`src/rtl/logic_sel_unit.sv`:
```
// rtl/logic_sel_unit.sv - registered AND32/MUX32/MUX64 select unit; optional zero flag via ZERO_FLAG_EN
module logic_sel_unit (
  input  logic        CLK,
  input  logic        RST,
  input  logic        EN,
  input  logic [1:0]  OP,
  input  logic        S,
  input  logic [31:0] A,
  input  logic [31:0] B,
  input  logic [63:0] C,
  input  logic [63:0] D,
  output logic [63:0] Y,
  output logic        VALID,
  output logic        ZERO
);

  localparam logic [1:0] OpAnd32 = 2'b00;
  localparam logic [1:0] OpMux32 = 2'b01;
  localparam logic [1:0] OpMux64 = 2'b10;

  logic [63:0] nextY;

  // Next result from the current operands only; 32-bit ops always clear the upper half.
  always_comb begin
    nextY = 64'h0;
    case (OP)
      OpAnd32: nextY = {32'h0, A & B};
      OpMux32: nextY = {32'h0, (S ? B : A)};
      OpMux64: nextY = S ? D : C;
      default: nextY = 64'h0;
    endcase
  end

  // Result register: capture on EN, otherwise hold; VALID marks the cycle after a capture.
  always_ff @(posedge CLK or negedge RST) begin
    if (!RST) begin
      Y     <= 64'h0;
      VALID <= 1'b0;
    end else begin
      VALID <= EN;
      if (EN) begin
        Y <= nextY;
      end
    end
  end

`ifdef ZERO_FLAG_EN
  assign ZERO = (Y == 64'h0);
`else
  assign ZERO = 1'b0;
`endif

endmodule

```
`config.mk`:
```
export PLATFORM = asap7
export DESIGN_NAME = logic_sel_unit
export DESIGN_NICKNAME = d
export VERILOG_FILES = /design/src/rtl/logic_sel_unit.sv
export SDC_FILE = /design/constraint.sdc
export NUM_CORES = 1
export LEC_CHECK = 0
export BUFFER_PORTS_ARGS = -buffer_cell BUFx4_ASAP7_75t_R
export CELL_PAD_IN_SITES_DETAIL_PLACEMENT = 1
export CELL_PAD_IN_SITES_GLOBAL_PLACEMENT = 2
export CORE_ASPECT_RATIO = 1.25
export CORE_UTILIZATION = 25
export CORNER = WC
export CTS_BUF_LIST = BUFx8_ASAP7_75t_R BUFx16f_ASAP7_75t_R
export CTS_CLUSTER_DIAMETER = 20
export DETAILED_ROUTE_END_ITERATION = 6
export GPL_ROUTABILITY_DRIVEN = 1
export PLACE_DENSITY_LB_ADDON = 0.1
export SYNTH_ARGS = -nofsm -noshare
export SYNTH_HDL_FRONTEND = slang
export SYNTH_SLANG_ARGS = --single-unit
```
`constraint.sdc`:
```
# times in ps, capacitances in fF
create_clock -name CLK -period 315 [get_ports CLK]
set_input_delay 15.75 -clock CLK [delete_from_list [all_inputs] [get_ports CLK]]
set_output_delay 15.75 -clock CLK [all_outputs]
set_load 5 [all_outputs]
```
After elaboration in Yosys (flattened, before gate mapping)
Index checks and enable logic that the tools add are counted.
- multiplexer cells: 3
- eq/ne operators: 2
- bitwise logic cells: 1
- reductions and logical operators: 1
- operator list (operator ; count):
    one-hot mux 64 bit (3 select lines) ; 1
    two-way mux 64 bit ; 1
    bitwise AND 32 bit ; 1
    two-way mux 32 bit ; 1
    equality test 2 x 1 -> 1 bit (second input constant) ; 1
    equality test 2 bit (second input constant) ; 1
    logical NOT 2 bit ; 1
- register bits: 65

Longest topological paths before layout
Gate-level depths: netlist of the first run.
- word-level depth: 2
- gate-level depth with buffers: 6
- mapped depth without buffers: 4

Worst setup path before layout of the first run
No wires, ideal clock.
- kind: input-to-reg
- start: input port OP[1]
- end: register Y[31]
- arrival time: 202.3 ps
- setup time: 34.6 ps
- stages on the path: 6
- setup slack: 78.1 ps
- cell sequence: OR2x2 BUFx3 BUFx6f OAI21x1 AO221x1 OA21x2
- word-level cells in the longest chain between the ends: 2
- elaborated cells on any way between the ends: 4
- those cells by class: 2 x eq/ne; 1 x mux; 1 x reduce/logical
- RTL lines (element ; RTL line ; RTL):
    start: declaration ; 6 ; input logic [1:0] OP,
    equality test 2 bit (tied with other cells) ; 26 ; case (OP)
    one-hot mux 64 bit (3 select lines) * ; 26 ;
    end signal: assignment ; 42 ; Y <= nextY;
    end: declaration ; 12 ; output logic [63:0] Y,
Every way passes the cells marked *; elsewhere a longest branch is shown, timed or not.
A chain may end at the register's enable or synchronous reset.

Worst setup path in the final report of the first run
- start: register Y[49]
- end: output port Y[49]
No word-level cell between the ends.

==> summary.md, run 1 <==
| Metric | Value |
|---|---|
| Outcome | complete, no violations |
| Grt M3 use | 15.8% |
| Die height | 20.5 um |
| Post-Place Worst Slack | 21.0 ps |
| DR iter-0 viols | 173 |
| Slew @ Worst Pin | 166 ps |
| FILL cells | 1718 |
| Crit path arrival time | 245 ps |
| Gr ovfl total | 0 |
| Clk sinks | 65 |
| RD Place Congestion | 0.538 |
| First-pass GRT wire length | 3.48 mm |
| Fraction of layout instances using a drive strength above 1 | 52.6% |
| Pwr/cell area | 5420 nW/um2 |
| GR Util M2 | 15.7% |
| Slew HR | 48.2% |
| Clk Latency, worst-skew pair | 77 ps |
| Final hold slack | 5.56 ps |
| Routed len/inst | 2.21 um |
| Ys Warns | 1 |
| Port bufs | 262 |
| Number of synthesized register bits | 65 |
| Synth unique cells | 19 |
| Die Wd | 16.8 um |
| Cts repair resizes | 0 |
| Root buffer cell | BUFx8 |
| Max-slew violations | 0 |
| Maxcap violations | 0 |
| Overall Power | 0.000575 W |
| Crit path time final | 261 ps |
| R2r worst-path depth | 2 |
| Most frequent cells in the layout | BUFx4 (261), AND2x2 (97), INVx1 (67) |
| Hold WC Path Type | in -> async |
| Total routing usage reported by global routing | 8.01% |
| Starting Density | 25.3% |
| Crit-path slowest cell | DFFASRHQNx1 |
| Util after Layout | 39.0% |
| Clk pin slew, worst setup/hold paths | 22 ps |
| Via density | 6.11 |
| Slowest stage delay, CP | 102 ps |
| Vias | 6293 |
| Final worst slack | 53.9 ps |
| Layout area overhead | 54.0% |
| Detailed Route WL | 2.28 mm |
| LEAKAGE | 1210 nW |
| Post-Syn Instances | 535 |
| Flop-to-flop setup slack | 135 ps |
| Synth area leader | DFFASRHQNx1 |
| # Post-CTS Setup Buffers | 0 |
| FP Rows | 68 |
| Crit path max fanout | 2 |
| Final ANT Viol Nets | 0 |
| Post-synthesis sequential area ratio | 35.8% |
| Worst R2R End | Y[26] |
| Reg2reg start | Y[26] |
| Largest net degree at the start of global routing | 39 |
| Die Area | 346 um2 |
| Worst Path Required | 299 ps |
| Nets | 1087 |
| Period utilization | 82.9% |
| Worst path buffer plus inverter count | 2 |
| Residual DRC | 0 |
| Commonest non-fill, non-tap cell in the layout | BUFx4 |
| Fmax | 3830 MHz |
| Antenna fix cells | 0 |
| CTS buffer count | 9 |
| Core area | 272 um2 |
| FF+latch area | 24.6 um2 |
| CP cell instances | INVx1 > BUFx4 |
| Unrepaired setup endpoints after global routing | false |
| Post-DP HPWL | 1.81 mm |
| Kind of critical path | reg -> out |
| Setup TNS | 0 ps |
| H-tree depth | 3 |
| Crit start category | register |
| Final Hold Viols | 0 |
| Critical path capture point type | output port |
| Mapped Avg Cell Area | 0.129 um2 |
| M4 Usage GRT | 3.27% |
| Largest cells by area after synthesis | DFFASRHQNx1 (36%), AND2x2 (12%), AO21x1 (8.1%) |
| Clk buf depth | 2 |
| CTS tree | done |
| Setup violations, final | 0 |
| Synthesized area | 68.8 um2 |
| Vias in the first global route | 6609 |
| Multi-input gate area | 37.2 um2 |
| GR peak layer | M3 |
| Crit-path leading delay family | flip-flops |
| Final Skew | 0 ps |
| Total iterations of the first detailed-routing run | 4 |
| Yosys top cell area share | 35.8% |
| Peak VDD IR | 0.00174 V |
| # hold bufs at CTS | 36 |
| I/O pin count | 264 |
-- state kept, by name, summed over array words and instances, names as in the netlist --
register / cells
Y: 64
VALID: 1
-- cells in the mapped netlist --
library cell  number
OA21x2            32
AO21x1            64
TIEHIx1            1
OR2x2              1
BUFx5              2
OAI22x1           32
AO221x1           32
INVx2              1
INVx1             66
BUFx6f             7
AND2x2            97
BUFx2             32
NOR2x1             1
NAND2x1           33
TIELOx1            1
OAI21x1           32
AOI21x1           32
BUFx3              4
DFFASRHQNx1       65
-- cell families after synthesis --
group | synth area share (%)
buffers and inverters | 10.0
other | 0.127
DFF | 35.8
and+or+nand+nor | 16.8
AOI/OAI and AO/OA | 37.3
-- routing by layer --
metal  up-vias  wire [um]
M1        2456          -
M2        3310        816
M3         369       1070
M4         158        195
M5           0        194
M6           0          0
M7           -          0
-- report_power, final --
group          internal [W]  switching (W)  total [W]
Clock             0.0000893      0.0000744   0.000164
Combinational      0.000129       0.000115   0.000245
Sequential         0.000159     0.00000725   0.000166
-- per-stage QoR --
step | instances | cell area [um2]
global placement | 978 | 101
floorplan | 599 | 71.6
global route | 1030 | 106
finish | 1030 | 106
detailed placement | 978 | 101
CTS | 1030 | 106
-- worst max path at each step --
stage,start,end,cells past startpoint
floorplan,OP[1],Y[31],6
global placement,S,Y[28],6
detailed placement,S,Y[60],6
CTS,Y[54],Y[54],2
global route,Y[38],Y[38],2
finish,Y[49],Y[49],2
-- final cells by class --
| type | count | share of cell area [%] |
|---|---|---|
| Multi-Input combinational cell | 356 | 35.1 |
| Timing Repair Buffer | 324 | 30.3 |
| Sequential cell | 65 | 23.2 |
| Tap cell | 136 | 3.74 |
| Inverter | 67 | 2.81 |
| Tie cell | 66 | 2.72 |
| Clock buffer | 10 | 1.65 |
| Clock inverter | 6 | 0.385 |
-- worst min-delay path, cell delays in order --
cell	delay, ps
BUFx2	19
BUFx4	35
BUFx2	58
No activity file was read; power rests on OpenSTA's default activity.
==> run 2: changes to the inputs <==
==> constraint.sdc (replaced) <==
# times in ps, capacitances in fF
create_clock -name CLK -period 230 [get_ports CLK]
set_input_delay 11.5 -clock CLK [delete_from_list [all_inputs] [get_ports CLK]]
set_output_delay 11.5 -clock CLK [all_outputs]
set_load 5 [all_outputs]
==> run 2 against run 1 <==
  * The flow now finishes with violations (setup timing)
  * Sequential share of layout area down 2.3 points
  * Clock-buffer cell count up 1
  * Clock power up 38%
  * Clock skew unchanged
  * Critical endpoint is now Y[53]
  * Largest cell class is now non-clock buffers
==> summary.md, run 2 (same netlist as run 1, synthesis figures left out) <==
| Metric | Value |
|---|---|
| Outcome | complete, but fails checks |
| Failing checks | setup timing |
| Worst Path Required | 219 ps |
| Residual DRC | 0 |
| Fraction of layout instances using a drive strength above 1 | 60.4% |
| Maxcap violations | 0 |
| Largest net degree at the start of global routing | 33 |
| Post-Layout Cell Count | 1134 |
| Hold path startpoint | D[41] |
| Clk Latency, worst-skew pair | 76 ps |
| Top reg by flops | Y |
| Worst path buffer plus inverter count | 2 |
| FILL cells | 1807 |
| Final Skew | 0 ps |
| Antenna fix cells | 0 |
| Final ANT Viol Nets | 0 |
| Slew HR | 37.6% |
| Vias in the first global route | 6989 |
| LEAKAGE | 1460 nW |
| Total routing usage reported by global routing | 8.30% |
| Largest register FFs | 64 |
| Clk sinks | 65 |
| Crit-path leading delay family | flip-flops |
| Biggest regs | Y x64, VALID x1 |
| Layout area overhead | 70.8% |
| Port bufs | 262 |
| CTS tree | done |
| Die Area | 346 um2 |
| Slew @ Worst Pin | 200 ps |
| Setup violations, final | 65 |
| R2r worst-path depth | 4 |
| Die height | 20.5 um |
| Via density | 5.96 |
| Final Hold Viols | 0 |
| Vias | 6757 |
| Core area | 272 um2 |
| Most frequent cells in the layout | BUFx4 (196), BUFx2 (138), AND2x2 (97) |
| Max-slew violations | 0 |
| Post-DP HPWL | 1.85 mm |
| Final worst slack | -18.7 ps |
| CP cell instances | INVx1 > BUFx6f |
| Util after Layout | 43.3% |
| CTS buffer count | 9 |
| Fmax | 4020 MHz |
| Routed len/inst | 2.11 um |
| Detailed Route WL | 2.39 mm |
| Setup TNS | -426 ps |
| First-pass GRT wire length | 3.64 mm |
| Flop-to-flop setup slack | 5 ps |
| Die Wd | 16.8 um |
| RD Place Congestion | 0.542 |
| Clk buf depth | 2 |
| Clk pin slew, worst setup/hold paths | 22 ps |
| Hold depth | 4 |
| Root buffer cell | BUFx8 |
| Cell area after placement | 103 um2 |
| Hold EP | Y[41] |
| Crit-path slowest cell | DFFASRHQNx1 |
| Slowest stage delay, CP | 99 ps |
| Peak VDD IR | 0.00242 V |
| Pwr/cell area | 7240 nW/um2 |
| Total iterations of the first detailed-routing run | 4 |
| Period utilization | 108% |
| Crit path max fanout | 2 |
| FF+latch area | 24.6 um2 |
| Unrepaired setup endpoints after global routing | true |
| Crit start category | register |
| Commonest non-fill, non-tap cell in the layout | BUFx4 |
| Reg2reg start | Y[13] |
| DR iter-0 viols | 118 |
| H-tree depth | 3 |
| Nets | 1192 |
| Crit path time final | 249 ps |
| Placed cell count | 989 |
| Final Instance Area | 118 um2 |
| Worst R2R End | Y[13] |
| Starting Density | 25.3% |
| Crit path arrival time | 237 ps |
| FP Rows | 68 |
| Gr ovfl total | 0 |
| Multi-input gate area | 37.2 um2 |
| Kind of critical path | reg -> out |
| Hold WC Path Type | in -> reg |
| I/O pin count | 264 |
| Critical path capture point type | output port |
==> run 2: changes by cell type in the layout (fill, tap and decap cells not counted), sizes merged <==
cell	before	now
BUF	334	440
INV	73	71
==> run 2: worst min-delay path, cell delays in order <==
cell	delay, ps
BUFx4	33
AND2x2	29
AOI21x1	14
OAI22x1	13
==> run 2: where the power goes <==
group | internal, W | switching, W | total [W]
logic | 0.000221 | 0.000173 | 0.000396
registers | 0.000218 | 0.0000112 | 0.000229
clock network | 0.000130 | 0.0000962 | 0.000226
total | 0.000569 | 0.000281 | 0.000851
==> run 2: layout make-up <==
cell class                 instances  share of cell area [%]
clock buffer                      11                    1.64
clock inverter                     4                   0.198
inverter                          67                    2.89
multi-input combinational        356                    31.7
sequential                        65                    21.0
tap                              136                    3.37
tie                               66                    2.46
timing repair buffer             429                    36.8
==> run 2: per-layer routing <==
| layer | part of all wire [%] | up-vias | track usage (%) | routed length (um) |
|---|---|---|---|---|
| M2 | 37 | 3553 | 16.7 | 877 |
| M4 | 9.1 | 156 | 3.70 | 218 |
| M1 | - | 2665 | - | - |
| M7 | 0 | - | 0 | 0 |
| M6 | 0 | 0 | 0 | 0 |
| M3 | 47 | 383 | 16.0 | 1110 |
| M5 | 7.6 | 0 | 4.36 | 181 |
==> run 2: worst max path at each step <==
stage                     slack (ps)  endpoint  start  cells after the start
after CTS                        -23     Y[55]  Y[55]                      2
after global routing             -30     Y[53]  Y[53]                      2
after floorplan                 -0.1     Y[31]  OP[1]                      6
after detailed placement         -43     Y[34]      S                      6
final                            -19     Y[53]  Y[53]                      2
after global placement           -43     Y[59]      S                      6
==> run 2: through the flow <==
step | hold slack [ps] | worst slack (ps) | total power (W)
after global placement | 41.2 | -42.6 | 0.000565
after CTS | 0.314 | -23.4 | 0.000849
after floorplan | -16.7 | -0.100 | 0.000419
final | 3.56 | -18.7 | 0.000851
after global routing | 0.299 | -30.1 | 0.000886
after detailed placement | 42.8 | -43.1 | 0.000567
==> run 2: timing repair <==
item | in CTS | in global routing
hold buffers | 52 | 2
gates resized for setup | 147 | 13
endpoints found under the setup margin | 65 | 65
setup buffers | 44 | 32
hold endpoints to repair | 60 | 2
==> run 3: changes to the inputs <==
--- a/config.mk
+++ b/config.mk
@@ -6,8 +6,8 @@
 export NUM_CORES = 1
 export LEC_CHECK = 0
 export BUFFER_PORTS_ARGS = -buffer_cell BUFx4_ASAP7_75t_R
-export CELL_PAD_IN_SITES_DETAIL_PLACEMENT = 1
-export CELL_PAD_IN_SITES_GLOBAL_PLACEMENT = 2
+export CELL_PAD_IN_SITES_DETAIL_PLACEMENT = 0
+export CELL_PAD_IN_SITES_GLOBAL_PLACEMENT = 1
 export CORE_ASPECT_RATIO = 1.25
 export CORE_UTILIZATION = 25
 export CORNER = WC
==> run 3 against run 2 <==
  * Maximum frequency grew 0.86%
  * Critical path depth is the same
  * Critical path type unchanged
  * Final cell count grew 1.4%
  * Worst setup slack gained 2.1 ps
  * Die area is the same
  * The run still ends with setup timing unresolved
  * First-iteration DRC count grew 28%
  * Largest cell class unchanged
  * Clock skew is the same
  * Combinational power grew 1%
  * Global-route usage shrank 0.37 points
==> summary.md, run 3 (same netlist as run 1, synthesis figures left out) <==
| Metric | Value |
|---|---|
| Max-slew violations | 0 |
| Core area | 272 um2 |
| Starting Density | 25.3% |
| Biggest regs | Y x64, VALID x1 |
| Crit start category | register |
| Clk sinks | 65 |
| Crit path arrival time | 235 ps |
| Commonest non-fill, non-tap cell in the layout | BUFx4 |
| Clk pin slew, worst setup/hold paths | 26 ps |
| FP Rows | 68 |
| Antenna fix cells | 0 |
| Crit-path slowest cell | DFFASRHQNx1 |
| Die height | 20.5 um |
| Slew @ Worst Pin | 148 ps |
| Final Skew | 0 ps |
| Worst Path Required | 219 ps |
| LEAKAGE | 1480 nW |
| Maxcap violations | 0 |
| Kind of critical path | reg -> out |
| Total routing usage reported by global routing | 7.93% |
| Routed len/inst | 1.99 um |
| Crit-path leading delay family | flip-flops |
| Layout area overhead | 72.9% |
| Largest register FFs | 64 |
| Fraction of layout instances using a drive strength above 1 | 60.9% |
| Final Hold Viols | 0 |
| Hold WC Path Type | in -> reg |
| Largest net degree at the start of global routing | 33 |
| Period utilization | 107% |
| Gr ovfl total | 0 |
| Die Wd | 16.8 um |
| I/O pin count | 264 |
| CTS tree | done |
| Top reg by flops | Y |
| Vias | 6859 |
| Peak VDD IR | 0.00240 V |
| Slowest stage delay, CP | 98 ps |
| Clk Latency, worst-skew pair | 75 ps |
| H-tree depth | 3 |
| Final hold slack | 3.00 ps |
| Total iterations of the first detailed-routing run | 4 |
| Slew HR | 53.7% |
| Final ANT Viol Nets | 0 |
| Detailed Route WL | 2.29 mm |
| Pwr/cell area | 7160 nW/um2 |
| Worst path buffer plus inverter count | 2 |
| FILL cells | 1481 |
| CTS buffer count | 9 |
| Post-Place Worst Slack | -49.2 ps |
| Critical path capture point type | output port |
| Unrepaired setup endpoints after global routing | true |
| Vias in the first global route | 6962 |
| DR iter-0 viols | 151 |
| Fmax | 4060 MHz |
| Most frequent cells in the layout | BUFx4 (196), BUFx2 (151), AND2x2 (97) |
| Via density | 5.96 |
| Post-DP HPWL | 1.80 mm |
| Residual DRC | 0 |
| Crit path max fanout | 2 |
| Crit path time final | 247 ps |
| Setup violations, final | 65 |
| CP cell instances | INVx1 > BUFx6f |
| Outcome | complete, but fails checks |
| Failing checks | setup timing |
| Clk buf depth | 2 |
| Nets | 1207 |
| First-pass GRT wire length | 3.51 mm |
| Port bufs | 262 |
| Final worst slack | -16.6 ps |
| Die Area | 346 um2 |
| RD Place Congestion | 0.550 |
| Root buffer cell | BUFx8 |
run 3: cell count changes in the layout (fill, tap and decap cells not counted), sizes merged:
cell	change
BUF	+13
INV	+3
run 3: worst paths after layout:
kind                       startpoint  endpoint  slack [ps]  cells after the start
setup / recovery                Y[51]     Y[51]         -17                      2
hold / removal                  D[44]     Y[44]           3                      4
setup reg to reg                 Y[9]      Y[9]           2                      4
hold reg to reg                 Y[55]     Y[55]         103                      2
max in group asynchronous         RST     Y[29]         140                      4
min in group asynchronous         RST     Y[13]          20                      4
run 3: repair_timing:
| item | in CTS | in global routing |
|---|---|---|
| hold buffers | 59 | 0 |
| resized for setup | 139 | 19 |
| endpoints found under the hold margin | 54 | 0 |
| pin swaps | 0 | 0 |
| setup buffers | 49 | 28 |
| setup endpoints to repair | 65 | 65 |
run 3: tightest hold or removal path: stages:
cell	delay, ps
BUFx4	34
AND2x2	30
AOI21x1	13
OAI22x1	13
run 3: report_power, final:
| part | internal, W | switching (W) | total, W |
|---|---|---|---|
| sequential | 0.000217 | 0.0000112 | 0.000229 |
| combinational | 0.000226 | 0.000174 | 0.000401 |
| clock | 0.000115 | 0.000108 | 0.000223 |
| total | 0.000558 | 0.000293 | 0.000852 |
run 3: metrics by stage:
step / TNS (ps) / instances / utilization, % / power (W) / instance area [um2]
after floorplan: -1.87 / 599 / - / 0.000419 / 71.6
after global placement: -2502 / 998 / 38.2 / 0.000568 / 104
after detailed placement: -2654 / 998 / 38.2 / 0.000569 / 104
after CTS: -809 / 1122 / 42.9 / 0.000850 / 117
after global routing: -1165 / 1150 / 43.8 / 0.000886 / 119
final: -487 / 1150 / 43.8 / 0.000852 / 119
run 3: layer usage:
| metal | routed length (um) | vias to the layer above | GRT usage (%) | share of wire [%] |
|---|---|---|---|---|
| M2 | 844 | 3600 | 16.2 | 37 |
| M4 | 243 | 153 | 3.71 | 11 |
| M3 | 1030 | 406 | 15.0 | 45 |
| M6 | 0 | 0 | 0 | 0 |
| M5 | 175 | 4 | 4.15 | 7.6 |
| M1 | - | 2696 | - | - |
| M7 | 0 | - | 0 | 0 |
run 3: cell type report:
type | count | area, um2 | area share [%]
timing repair buffer | 444 | 44.7 | 37.6
clock buffer | 9 | 1.57 | 1.32
tie | 66 | 2.89 | 2.43
sequential | 65 | 24.6 | 20.7
clock inverter | 7 | 0.569 | 0.478
tap | 136 | 3.97 | 3.33
inverter | 67 | 3.38 | 2.84
multi-input combinational | 356 | 37.2 | 31.3
